**config.mk**
```make
export PLATFORM = ihp-sg13g2
export DESIGN_NAME = blink_monitor_flat
export DESIGN_NICKNAME = d
export VERILOG_FILES = /design/src/rtl/blink_monitor_if.sv /design/src/rtl/blink_monitor.sv /design/src/flat_wrapper.sv
export SDC_FILE = /design/constraint.sdc
export NUM_CORES = 1
export LEC_CHECK = 0
export BUFFER_PORTS_ARGS = -buffer_cell sg13g2_buf_2
export CAP_MARGIN = 0
export CELL_PAD_IN_SITES_DETAIL_PLACEMENT = 1
export CELL_PAD_IN_SITES_GLOBAL_PLACEMENT = 1
export CORE_ASPECT_RATIO = 0.7
export CORE_MARGIN = 20
export CORE_UTILIZATION = 46
export DETAILED_ROUTE_END_ITERATION = 12
export GPL_TIMING_DRIVEN = 0
export HOLD_SLACK_MARGIN = 0.05
export PLACE_DENSITY = 0.83
export SYNTH_ARGS = -nofsm -noshare
export SYNTH_HDL_FRONTEND = slang
export SYNTH_SLANG_ARGS = --single-unit
```
**constraint.sdc**
```tcl
create_clock -name clock -period 1.5 [get_ports clock]
set_input_delay 0.3 -clock clock [delete_from_list [all_inputs] [get_ports clock]]
set_output_delay 0.3 -clock clock [all_outputs]
set_load 0.02 [all_outputs]
```
**src/rtl/blink_monitor_if.sv**
```systemverilog
// Signal bundle between a blink line source/observer and blink_monitor.
// master drives the blink line and clear pulse; slave is the monitor itself.
interface blink_monitor_if #(
  parameter int COUNT_WIDTH = 16
);
  logic                   blinker;
  logic                   clear_error;
  logic                   level;
  logic                   locked;
  logic                   error;
  logic [COUNT_WIDTH-1:0] last_run;
  logic [COUNT_WIDTH-1:0] edge_count;

  modport master (
    output blinker, clear_error,
    input  level, locked, error, last_run, edge_count
  );

  modport slave (
    input  blinker, clear_error,
    output level, locked, error, last_run, edge_count
  );
endinterface

```
**src/rtl/blink_monitor.sv**
```systemverilog
// Checks a free-running blink line: measures every high/low run against HALF_PERIOD+-TOLERANCE,
// acquires lock after LOCK_COUNT good runs, latches a sticky fault on a bad run or stall while locked.
module blink_monitor #(
  parameter int HALF_PERIOD = 10,
  parameter int TOLERANCE   = 1,
  parameter int LOCK_COUNT  = 4,
  parameter int COUNT_WIDTH = 16
) (
  input  logic           clock,
  input  logic           reset,
  blink_monitor_if.slave mon
);

  localparam logic [1:0] ST_IDLE   = 2'd0;
  localparam logic [1:0] ST_TRACK  = 2'd1;
  localparam logic [1:0] ST_LOCKED = 2'd2;
  localparam logic [1:0] ST_FAULT  = 2'd3;

  localparam int GOOD_W = (LOCK_COUNT < 1) ? 1 : $clog2(LOCK_COUNT + 1);

  localparam logic [COUNT_WIDTH-1:0] RUN_MIN =
    COUNT_WIDTH'((HALF_PERIOD > TOLERANCE) ? (HALF_PERIOD - TOLERANCE) : 0);
  localparam logic [COUNT_WIDTH-1:0] RUN_MAX     = COUNT_WIDTH'(HALF_PERIOD + TOLERANCE);
  localparam logic [COUNT_WIDTH-1:0] RUN_TIMEOUT = COUNT_WIDTH'(HALF_PERIOD + TOLERANCE + 1);
  localparam logic [COUNT_WIDTH-1:0] CNT_MAX     = '1;
  localparam logic [GOOD_W:0]        GOOD_TARGET = (GOOD_W + 1)'(LOCK_COUNT);

  generate
    if (COUNT_WIDTH < 31 && (HALF_PERIOD + TOLERANCE + 1) > ((1 << COUNT_WIDTH) - 1)) begin : g_width_check
      $error("blink_monitor: HALF_PERIOD+TOLERANCE+1 does not fit in COUNT_WIDTH");
    end
  endgenerate

  logic                   s1, s2, s3;
  logic [COUNT_WIDTH-1:0] run_cnt;
  logic [GOOD_W-1:0]      good, good_nxt;
  logic [1:0]             state, state_nxt;
  logic                   locked_q, error_q;
  logic [COUNT_WIDTH-1:0] last_run_q, last_run_nxt;
  logic [COUNT_WIDTH-1:0] edge_count_q, edge_count_nxt;

  logic            edge_det;
  logic            run_good;
  logic            timeout;
  logic [GOOD_W:0] good_inc;

  assign edge_det = s2 ^ s3;
  assign run_good = (run_cnt >= RUN_MIN) && (run_cnt <= RUN_MAX);
  assign timeout  = !edge_det && (run_cnt == RUN_TIMEOUT);
  assign good_inc = {1'b0, good} + 1'b1;

  always_comb begin
    state_nxt      = state;
    good_nxt       = good;
    last_run_nxt   = last_run_q;
    edge_count_nxt = edge_count_q;
    case (state)
      ST_IDLE: begin
        // The first edge closes a run of unknown start, so its length is dropped.
        if (edge_det) begin
          state_nxt = ST_TRACK;
          good_nxt  = '0;
        end
      end
      ST_TRACK: begin
        if (edge_det) begin
          last_run_nxt = run_cnt;
          if (!run_good) begin
            good_nxt = '0;
          end else if (good_inc >= GOOD_TARGET) begin
            state_nxt = ST_LOCKED;
            good_nxt  = '0;
          end else begin
            good_nxt = good_inc[GOOD_W-1:0];
          end
        end else if (timeout) begin
          good_nxt = '0;
        end
      end
      ST_LOCKED: begin
        if (edge_det) begin
          last_run_nxt = run_cnt;
          if (!run_good) begin
            state_nxt = ST_FAULT;
          end else if (edge_count_q != CNT_MAX) begin
            edge_count_nxt = edge_count_q + 1'b1;
          end
        end else if (timeout) begin
          state_nxt = ST_FAULT;
        end
      end
      default: begin
        // Clear takes priority over a coincident edge, which is then ignored.
        if (mon.clear_error) begin
          state_nxt      = ST_IDLE;
          good_nxt       = '0;
          edge_count_nxt = '0;
        end else if (edge_det) begin
          last_run_nxt = run_cnt;
        end
      end
    endcase
  end

  always_ff @(posedge clock) begin
    if (reset) begin
      s1           <= 1'b0;
      s2           <= 1'b0;
      s3           <= 1'b0;
      run_cnt      <= '0;
      good         <= '0;
      state        <= ST_IDLE;
      locked_q     <= 1'b0;
      error_q      <= 1'b0;
      last_run_q   <= '0;
      edge_count_q <= '0;
    end else begin
      s1 <= mon.blinker;
      s2 <= s1;
      s3 <= s2;
      if (edge_det) begin
        run_cnt <= COUNT_WIDTH'(1);
      end else if (run_cnt != CNT_MAX) begin
        run_cnt <= run_cnt + 1'b1;
      end
      good         <= good_nxt;
      state        <= state_nxt;
      locked_q     <= (state_nxt == ST_LOCKED);
      error_q      <= (state_nxt == ST_FAULT);
      last_run_q   <= last_run_nxt;
      edge_count_q <= edge_count_nxt;
    end
  end

  assign mon.level      = s2;
  assign mon.locked     = locked_q;
  assign mon.error      = error_q;
  assign mon.last_run   = last_run_q;
  assign mon.edge_count = edge_count_q;

endmodule

```
**src/flat_wrapper.sv**
```systemverilog
// flat-port wrapper written by rule: the top's interface ports become plain ports
module blink_monitor_flat 
#(
  parameter int HALF_PERIOD = 10,
  parameter int TOLERANCE   = 1,
  parameter int LOCK_COUNT  = 4,
  parameter int COUNT_WIDTH = 16
)
  (clock, reset, mon_blinker, mon_clear_error, mon_level, mon_locked, mon_error, mon_last_run, mon_edge_count);
  blink_monitor_if #(.COUNT_WIDTH(COUNT_WIDTH)) mon_i ();
  input  logic clock;
  input  logic reset;
  input wire logic [$bits(mon_i.blinker)-1:0] mon_blinker;
  input wire logic [$bits(mon_i.clear_error)-1:0] mon_clear_error;
  output wire logic [$bits(mon_i.level)-1:0] mon_level;
  output wire logic [$bits(mon_i.locked)-1:0] mon_locked;
  output wire logic [$bits(mon_i.error)-1:0] mon_error;
  output wire logic [$bits(mon_i.last_run)-1:0] mon_last_run;
  output wire logic [$bits(mon_i.edge_count)-1:0] mon_edge_count;
  assign mon_i.blinker = mon_blinker;
  assign mon_i.clear_error = mon_clear_error;
  assign mon_level = mon_i.level;
  assign mon_locked = mon_i.locked;
  assign mon_error = mon_i.error;
  assign mon_last_run = mon_i.last_run;
  assign mon_edge_count = mon_i.edge_count;
  blink_monitor #(.HALF_PERIOD(HALF_PERIOD), .TOLERANCE(TOLERANCE), .LOCK_COUNT(LOCK_COUNT), .COUNT_WIDTH(COUNT_WIDTH)) u_core (.clock(clock), .reset(reset), .mon(mon_i));
endmodule
```
==> impl_metrics.json, run 1 <==
{
  "status": "finished, violations left",
  "failed_checks": "max-fanout violations, negative setup slack",
  "grt_pass1_wl_um": 18870,
  "die_w_um": 166.8,
  "vias": 2651,
  "die_y_um": 128.8,
  "clkLatencyLatePin_ps": 340,
  "wl_metal2_um": 6520,
  "antenna_found_initial": 0,
  "die_area_sq_um": 21490,
  "via_per_inst": 5.665,
  "critPathKind": "reg2reg",
  "fin_area_sq_um": 6748,
  "hpwl_um": 8855,
  "cts-root-buf": "buf_4",
  "power_switching_w": 0.0005631,
  "whs_ps": 119.8,
  "setup_ws_ps": -30.20,
  "fill_cells": 716,
  "maxCapViolations": 0,
  "ant_nets": 0,
  "n_tap_cell": 0,
  "netlist.area_leader.share_pct": 53.91,
  "crit_arrival_ps": 1720,
  "gp_congestion": 0.5282,
  "clkTransAtPathRegs_ps": 30,
  "finalMaxSlewViolations": 0,
  "finClkSkew_ps": 11.36,
  "cell_internal_pwr_w": 0.002937,
  "p_sw_share_pct": 16.09,
  "hold_viol": 0,
  "grt_setup_unrepaired": "true",
  "p_per_area_nw_per_um2": 518.7,
  "route.metal4.wl_um": 180,
  "worstHoldPathType": "in2reg",
  "dpl_cell_area_sq_um": 6026,
  "endpoint_kind": "register",
  "cp.required_ps": 1690,
  "rows": 22,
  "power_w": 0.003500,
  "seq_area_frac_synth_pct": 53.91,
  "first_pass_iters": 4,
  "worstMarginPinSlew_ps": 340.9,
  "grt.total_usage_pct": 7.888,
  "place_inst": 427,
  "layout-drive-gt1-share_pct": 20.09,
  "antennaDiodeCount": 0,
  "drt-initial-drc-count": 123,
  "ys_warn_count": 1,
  "synthDistinctLibCells": 27,
  "drc": 0,
  "drv_fanout": 1,
  "fin_cells": 468,
  "comb_power_share_pct": 3.5,
  "grt.overflow.total": 0,
  "synth_cells": 320,
  "post-route-min-period_ps": 1530,
  "area_growth_pct": 30.26,
  "routedWlPerCell_um": 26.24,
  "start_util_pct": 49.34,
  "ios": 39,
  "grt_pass1_vias": 2771,
  "max_freq_mhz": 653.5,
  "vdd_drop_max_v": 0.005778,
  "cts_max_path_buffers": 2,
  "routed_wirelength_um": 12280,
  "grt_start_max_net_pins": 17,
  "numCtsBuffers": 17,
  "maxSlewHeadroom_pct": 86.41,
  "start_kind": "register",
  "pwr-share-seq_pct": 59.9,
  "port-buffer-count": 38,
  "cts-htree-levels": 4,
  "syn-cell-area_sq_um": 5180,
  "holdBufCountCts": 0,
  "core_area_sq_um": 10500,
  "ys_ff_latch": 57,
  "nets": 467,
  "clkSinkCount": 57,
  "synth_area_leaders": "dfrbpq_1 (54%), nand2_1 (5.7%), a21oi_1 (5.6%)",
  "avgSynthCellArea_sq_um": 16.19,
  "period_share_pct": 102.0,
  "clockPowerShare_pct": 36.6,
  "setup_viol": 5,
  "p_leak_nw": 219.0,
  "dr_wl_metal3_um": 5580,
  "fin_util_pct": 64.28,
  "cp_max_fo": 8,
  "synth_top_area_cell": "dfrbpq_1",
  "cts_tree": "done"
}
-- layout make-up --
cell class | count | area, sq um | area share (%)
Multi-Input combinational cell | 231 | 2268 | 33.61
Tie cell | 57 | 413.7 | 6.131
Clock buffer | 17 | 391.9 | 5.808
Sequential cell | 57 | 2818 | 41.76
Buffer | 11 | 81.65 | 1.210
Timing Repair Buffer | 70 | 638.7 | 9.465
Inverter | 18 | 97.98 | 1.452
Clock inverter | 7 | 38.10 | 0.5647
-- path summary, 6_finish.rpt --
kind / slack (ps) / cells past startpoint / from / to
setup / recovery: -30 / 8 / u_core.mon.edge_count[8] / u_core.mon.edge_count[13]
hold / removal: 120 / 2 / mon_blinker / u_core.s1
setup reg to reg: -30 / 8 / u_core.mon.edge_count[8] / u_core.mon.edge_count[13]
hold reg to reg: 270 / 1 / u_core.s1 / u_core.mon.level
-- cell usage in the layout, fill, tap and decap left out --
| cell | netlist | layout |
|---|---|---|
| nand2b_2 | 0 | 1 |
| xor2_1 | 10 | 10 |
| nand2b_1 | 6 | 5 |
| xnor2_1 | 3 | 3 |
| nand2_1 | 41 | 40 |
| nand3_1 | 14 | 14 |
| nor2_1 | 34 | 33 |
| or4_1 | 1 | 1 |
| and4_1 | 6 | 6 |
| buf_1 | 12 | 32 |
| inv_1 | 18 | 25 |
| and2_1 | 11 | 10 |
| a22oi_1 | 9 | 9 |
| nand2_2 | 0 | 1 |
| and2_2 | 0 | 1 |
| nor2_2 | 1 | 2 |
| nor4_1 | 8 | 3 |
| nand3b_1 | 4 | 4 |
| dfrbpq_2 | 0 | 14 |
| dfrbpq_1 | 57 | 43 |
| or3_1 | 1 | 1 |
| tiehi | 1 | 57 |
| nor2b_1 | 6 | 6 |
| buf_4 | 0 | 1 |
| a21oi_2 | 0 | 1 |
| nand4_1 | 11 | 11 |
| nor3_2 | 0 | 1 |
| o21ai_1 | 16 | 16 |
| buf_2 | 1 | 46 |
| a221oi_1 | 4 | 4 |
| or2_1 | 3 | 3 |
| nor3_1 | 8 | 7 |
| buf_8 | 0 | 19 |
| nor4_2 | 2 | 7 |
| a21oi_1 | 32 | 31 |
-- cells by family after synthesis --
kind of cell | count (synthesis) | share of synthesized area [%]
other | 1 | 0.1401
DFF | 57 | 53.91
buffers and inverters | 31 | 3.748
and+or+nand+nor | 157 | 27.15
AOI/OAI and AO/OA | 61 | 11.41
xor gates and xnor gates | 13 | 3.643
-- worst max-delay path, stage by stage (launching register included) --
cell and delay, ps:
dfrbpq_1 230, nand4_1 140, buf_2 130, nor4_2 180, nand4_1 160, a221oi_1 230
nor2_2 90, buf_8 110, o21ai_1 110
-- synthesized netlist by cell type --
master and n:
a21oi_1 32, a221oi_1 4, a22oi_1 9, and2_1 11, and4_1 6, buf_1 12, buf_2 1, dfrbpq_1 57
inv_1 18, nand2_1 41, nand2b_1 6, nand3_1 14, nand3b_1 4, nand4_1 11, nor2_1 34, nor2_2 1
nor2b_1 6, nor3_1 8, nor4_1 8, nor4_2 2, o21ai_1 16, or2_1 3, or3_1 1, or4_1 1
tiehi 1, xnor2_1 3, xor2_1 10
-- registers in the layout, indices dropped and copies added, names as in the netlist --
register / cells
u_core.mon.last_run: 16
u_core.good: 2
u_core.mon.error: 1
u_core.mon.locked: 1
u_core.s1: 1
u_core.s3: 1
u_core.run_cnt: 16
u_core.mon.level: 1
u_core.state: 2
u_core.mon.edge_count: 16
-- metal layers --
layer	track usage (%)	share of wire [%]	vias up
Metal2	19.41	53	1231
Metal1	-	-	1391
Metal5	0	0	-
Metal3	12.95	45	29
Metal4	0.08814	1.5	0
-- through the flow --
step	TNS, ps	setup slack [ps]
3_5_place_dp	-8058	-477.4
2_1_floorplan	0	3.825
5_1_grt	-1037	-95.78
4_1_cts	-23.76	-23.76
3_3_place_gp	-4509	-327.7
6_report	-85.01	-30.20
-- what timing repair did --
action	in CTS	in global routing
resized for setup	18	21
endpoints found under the setup margin	39	39
pin swaps	11	10
setup buffers	9	11
cloned	0	0
-- power by group through the flow --
stage,clock [W],combinational (W),sequential [W]
floorplan,0,0.0000676,0.00211
global placement,0,0.0000970,0.00211
detailed placement,0,0.000106,0.00211
CTS,0.00130,0.000114,0.00209
global route,0.00137,0.000134,0.00210
finish,0.00128,0.000122,0.00210
Note: power is estimated with default switching activity, not from simulation.
==> run 2, diff against run 1 <==
Settings changed: RECOVER_POWER set to 25.
==> impl_metrics.json, run 2 (synthesized netlist as in run 1, its figures left out) <==
{
  "status": "finished, violations left",
  "failed_checks": "max-fanout violations, negative setup slack",
  "max_freq_mhz": 663.2,
  "layout.cells.most_common": "tiehi",
  "via_per_inst": 5.692,
  "vdd_drop_max_v": 0.01088,
  "setup_viol": 2,
  "p_sw_share_pct": 16.03,
  "rows": 22,
  "grt_setup_unrepaired": "true",
  "post-route-min-period_ps": 1508,
  "routed_wirelength_um": 12190,
  "clkSinkCount": 57,
  "nets": 467,
  "gp_congestion": 0.5282,
  "grt.total_usage_pct": 7.888,
  "cts-root-buf": "buf_4",
  "finClkSkew_ps": 6.444,
  "fin_area_sq_um": 6717,
  "hold_viol": 0,
  "comb_power_share_pct": 3.4,
  "grt_start_max_net_pins": 17,
  "worstHoldPathType": "in2reg",
  "port-buffer-count": 38,
  "p_per_area_nw_per_um2": 520.6,
  "antennaDiodeCount": 0,
  "vias": 2664,
  "n_tap_cell": 0,
  "area_growth_pct": 29.67,
  "ios": 39,
  "numCtsBuffers": 17,
  "cp_max_fo": 4,
  "worstMarginPinSlew_ps": 313.3,
  "die_y_um": 128.8,
  "power_switching_w": 0.0005605,
  "grt_pass1_wl_um": 18870,
  "crit_arrival_ps": 1720,
  "cp.required_ps": 1710,
  "start_util_pct": 49.34,
  "critPathKind": "reg2reg",
  "core_area_sq_um": 10500,
  "clkTransAtPathRegs_ps": 30,
  "ant_nets": 0,
  "holdBufCountCts": 0,
  "p_leak_nw": 218.7,
  "grt_pass1_vias": 2771,
  "drc": 0,
  "cell_internal_pwr_w": 0.002936,
  "maxSlewHeadroom_pct": 87.50,
  "whs_ps": 117.6,
  "antenna_found_initial": 0,
  "endpoint_kind": "register",
  "layout_common_cells": "tiehi (57), buf_1 (49), dfrbpq_1 (43)",
  "clkLatencyLatePin_ps": 330,
  "drv_fanout": 1,
  "pwr-share-seq_pct": 60.0,
  "layout-drive-gt1-share_pct": 16.45,
  "cts_tree": "done",
  "hpwl_um": 8855,
  "die_area_sq_um": 21490,
  "routedWlPerCell_um": 26.04,
  "first_pass_iters": 4,
  "cts_max_path_buffers": 2,
  "grt.overflow.total": 0,
  "clockPowerShare_pct": 36.6,
  "start_kind": "register",
  "setup_ws_ps": -7.867,
  "cts-htree-levels": 4,
  "drt-initial-drc-count": 138,
  "dpl_cell_area_sq_um": 6026,
  "die_w_um": 166.8,
  "finalMaxSlewViolations": 0,
  "maxCapViolations": 0,
  "period_share_pct": 100.5
}
==> run 2: changes by cell type in the layout (fill, tap and decap cells not counted) <==
cell	delta
buf_2	-17
buf_1	+17
==> run 2: timing repair <==
action | in CTS | in global routing
setup endpoints to repair | 39 | 39
pin swaps | 11 | 10
resized for setup | 18 | 21
gates cloned | 0 | 0
setup buffers | 9 | 11
==> run 2: critical path, cell delays in order, from the launching register on <==
cell	delay (ps)
dfrbpq_1	220
nand4_1	140
buf_2	120
nor4_2	180
nand4_1	160
a221oi_1	230
buf_2	160
o21ai_1	100
nand3_1	60
==> run 2: power groups by stage <==
stage	sequential [W]	clock, W	combinational (W)
6_report	0.00210	0.00128	0.000121
4_1_cts	0.00209	0.00130	0.000114
3_3_place_gp	0.00211	0	0.0000970
2_1_floorplan	0.00211	0	0.0000676
3_5_place_dp	0.00211	0	0.000106
5_1_grt	0.00210	0.00137	0.000133
==> run 2: metrics by stage <==
step | utilization (%) | TNS, ps | cells | total power (W) | setup slack (ps)
global placement | 56.50 | -4509 | 414 | 0.002209 | -327.7
global route | 63.98 | -1037 | 468 | 0.003600 | -95.78
finish | 63.98 | -10.86 | 468 | 0.003497 | -7.867
CTS | 62.93 | -23.76 | 460 | 0.003504 | -23.76
floorplan | - | 0 | 376 | 0.002179 | 3.825
detailed placement | 57.40 | -8058 | 427 | 0.002219 | -477.4
==> run 2: path summary, 6_finish.rpt <==
check / from / slack [ps] / endpoint / depth (start not counted)
setup / recovery: u_core.mon.edge_count[8] / -8 / u_core.mon.edge_count[12] / 8
hold / removal: mon_blinker / 120 / u_core.s1 / 2
setup reg to reg: u_core.mon.edge_count[8] / -8 / u_core.mon.edge_count[12] / 8
hold reg to reg: u_core.s1 / 270 / u_core.mon.level / 1
==> run 2: area by class of cell <==
class / instances / area (sq um)
Buffer: 11 / 81.65
Clock buffer: 17 / 391.9
Clock inverter: 7 / 38.10
Fill cell: 721 / 3781
Inverter: 18 / 97.98
Multi-Input combinational cell: 231 / 2268
Sequential cell: 57 / 2818
Tie cell: 57 / 413.7
Timing Repair Buffer: 70 / 607.8
==> run 2: metal layers <==
metal / vias up / wire length [um] / global-route usage (%)
Metal1: 1389 / - / -
Metal2: 1236 / 6363 / 19.41
Metal3: 39 / 5580 / 12.95
Metal4: 0 / 245 / 0.08814
Metal5: - / 0 / 0
==> run 3, diff against run 2 <==
Settings changed: REMOVE_ABC_BUFFERS set to 1.
==> impl_metrics.json, run 3 (synthesized netlist as in run 1, its figures left out) <==
{
  "slowest_stage": "nor4_2",
  "drv_fanout": 1,
  "maxCapViolations": 0,
  "clkSinkCount": 57,
  "cp.required_ps": 1710,
  "status": "finished, violations left",
  "worstMarginPinSlew_ps": 282.0,
  "rows": 22,
  "routed_wirelength_um": 12920,
  "dpl_cell_area_sq_um": 6017,
  "dr_wl_metal3_um": 5774,
  "core_area_sq_um": 10500,
  "numCtsBuffers": 17,
  "antenna_found_initial": 0,
  "grt.total_usage_pct": 7.874,
  "gp_congestion": 0.5238,
  "hpwl_um": 8501,
  "die_y_um": 128.8,
  "nets": 476,
  "ant_nets": 0,
  "finClkSkew_ps": 6.484,
  "crit_arrival_ps": 1690,
  "cts-htree-levels": 4,
  "period_share_pct": 98.46,
  "routedWlPerCell_um": 27.08,
  "finalMaxSlewViolations": 0,
  "critPathKind": "reg2reg",
  "n_tap_cell": 0,
  "grt_pass1_wl_um": 18760,
  "fin_area_sq_um": 6762,
  "start_util_pct": 49.34,
  "start_kind": "register",
  "ios": 39,
  "crit_path_max_incr_delay_ps": 270,
  "hold_viol": 0,
  "layout_common_cells": "buf_1 (59), tiehi (57), dfrbpq_1 (43)",
  "vias": 2818,
  "cts_tree": "done",
  "via_per_inst": 5.908,
  "clkLatencyLatePin_ps": 340,
  "p_leak_nw": 214.0,
  "grt.overflow.total": 0,
  "worstHoldPathType": "in2reg",
  "drt-initial-drc-count": 170,
  "first_pass_iters": 4,
  "max_freq_mhz": 677.1,
  "crit_path_frequent_cell": "nor4_2",
  "port-buffer-count": 38,
  "drc": 0,
  "grt_start_max_net_pins": 17,
  "grt_pass1_vias": 2872,
  "fin_util_pct": 64.41,
  "path_buf_inv": 1,
  "maxSlewHeadroom_pct": 88.75,
  "cts-root-buf": "buf_4",
  "cp_top_family": "simple AND/OR/NAND/NOR gates",
  "die_area_sq_um": 21490,
  "layout.cells.most_common": "buf_1",
  "endpoint_kind": "register",
  "holdBufCountCts": 0,
  "post-route-min-period_ps": 1477,
  "crit_chain": "nor4_2, buf_1, nand3_1, nor4_2, nand2b_1, a21oi_1, nor2b_1",
  "area_growth_pct": 30.54,
  "cp_max_fo": 6,
  "layout-drive-gt1-share_pct": 15.30,
  "antennaDiodeCount": 0,
  "wl_metal2_um": 6670,
  "cts_max_path_buffers": 2,
  "vdd_drop_max_v": 0.01089,
  "p_per_area_nw_per_um2": 521.1,
  "die_w_um": 166.8,
  "setup_viol": 0,
  "clkTransAtPathRegs_ps": 30,
  "route.metal4.wl_um": 463,
  "failed_checks": "max-fanout violations"
}
==> run 3: worst paths after layout <==
check	start	to	slack, ps	cells after the start
hold / removal	mon_blinker	u_core.s1	120	2
hold reg to reg	u_core.s1	u_core.mon.level	270	1
setup reg to reg	u_core.run_cnt[14]	u_core.mon.error	20	7
setup / recovery	u_core.run_cnt[14]	u_core.mon.error	20	7
==> run 3: layout make-up <==
type / instances / area, sq um
Sequential cell: 57 / 2818
Tie cell: 57 / 413.7
Fill cell: 709 / 3736
Clock inverter: 7 / 38.10
Multi-Input combinational cell: 231 / 2253
Timing Repair Buffer: 90 / 749.3
Inverter: 18 / 97.98
Clock buffer: 17 / 391.9
==> run 3: layer usage <==
metal	part of all wire, %	GRT usage, %	up-vias
Metal5	0.077	0	-
Metal1	-	-	1410
Metal2	52	19.11	1311
Metal3	45	13.11	91
Metal4	3.6	0.1102	6
==> run 3: worst reg2reg max path, stage by stage, from the launching register on <==
cell and delay [ps]:
dfrbpq_2 220, nor4_2 200, buf_1 130, nand3_1 140, nor4_2 270, nand2b_1 130, a21oi_1 140, nor2b_1 120
==> run 3: power breakdown <==
group | switching [W] | internal [W] | total, W
registers | 0.0000155 | 0.00208 | 0.00210
logic | 0.0000863 | 0.0000402 | 0.000127
clock network | 0.000485 | 0.000817 | 0.00130
==> run 3: repair_timing <==
action	4_1_cts	5_1_grt
resized for setup	10	28
pin swaps	7	14
endpoints found under the setup margin	37	32
setup buffers	11	16
==> run 3: stage by stage <==
stage / hold WS (ps) / setup TNS [ps] / power (W) / std cells / worst slack (ps)
after floorplan: 243.2 / -1415 / 0.002170 / 363 / -146.2
after global placement: 254.2 / -18180 / 0.002203 / 401 / -1011
after detailed placement: 260.5 / -8352 / 0.002218 / 426 / -553.1
after CTS: 113.0 / 0 / 0.003515 / 461 / 0.1683
after global routing: 103.3 / -358.4 / 0.003620 / 477 / -49.62
final: 121.6 / 0 / 0.003524 / 477 / 23.07
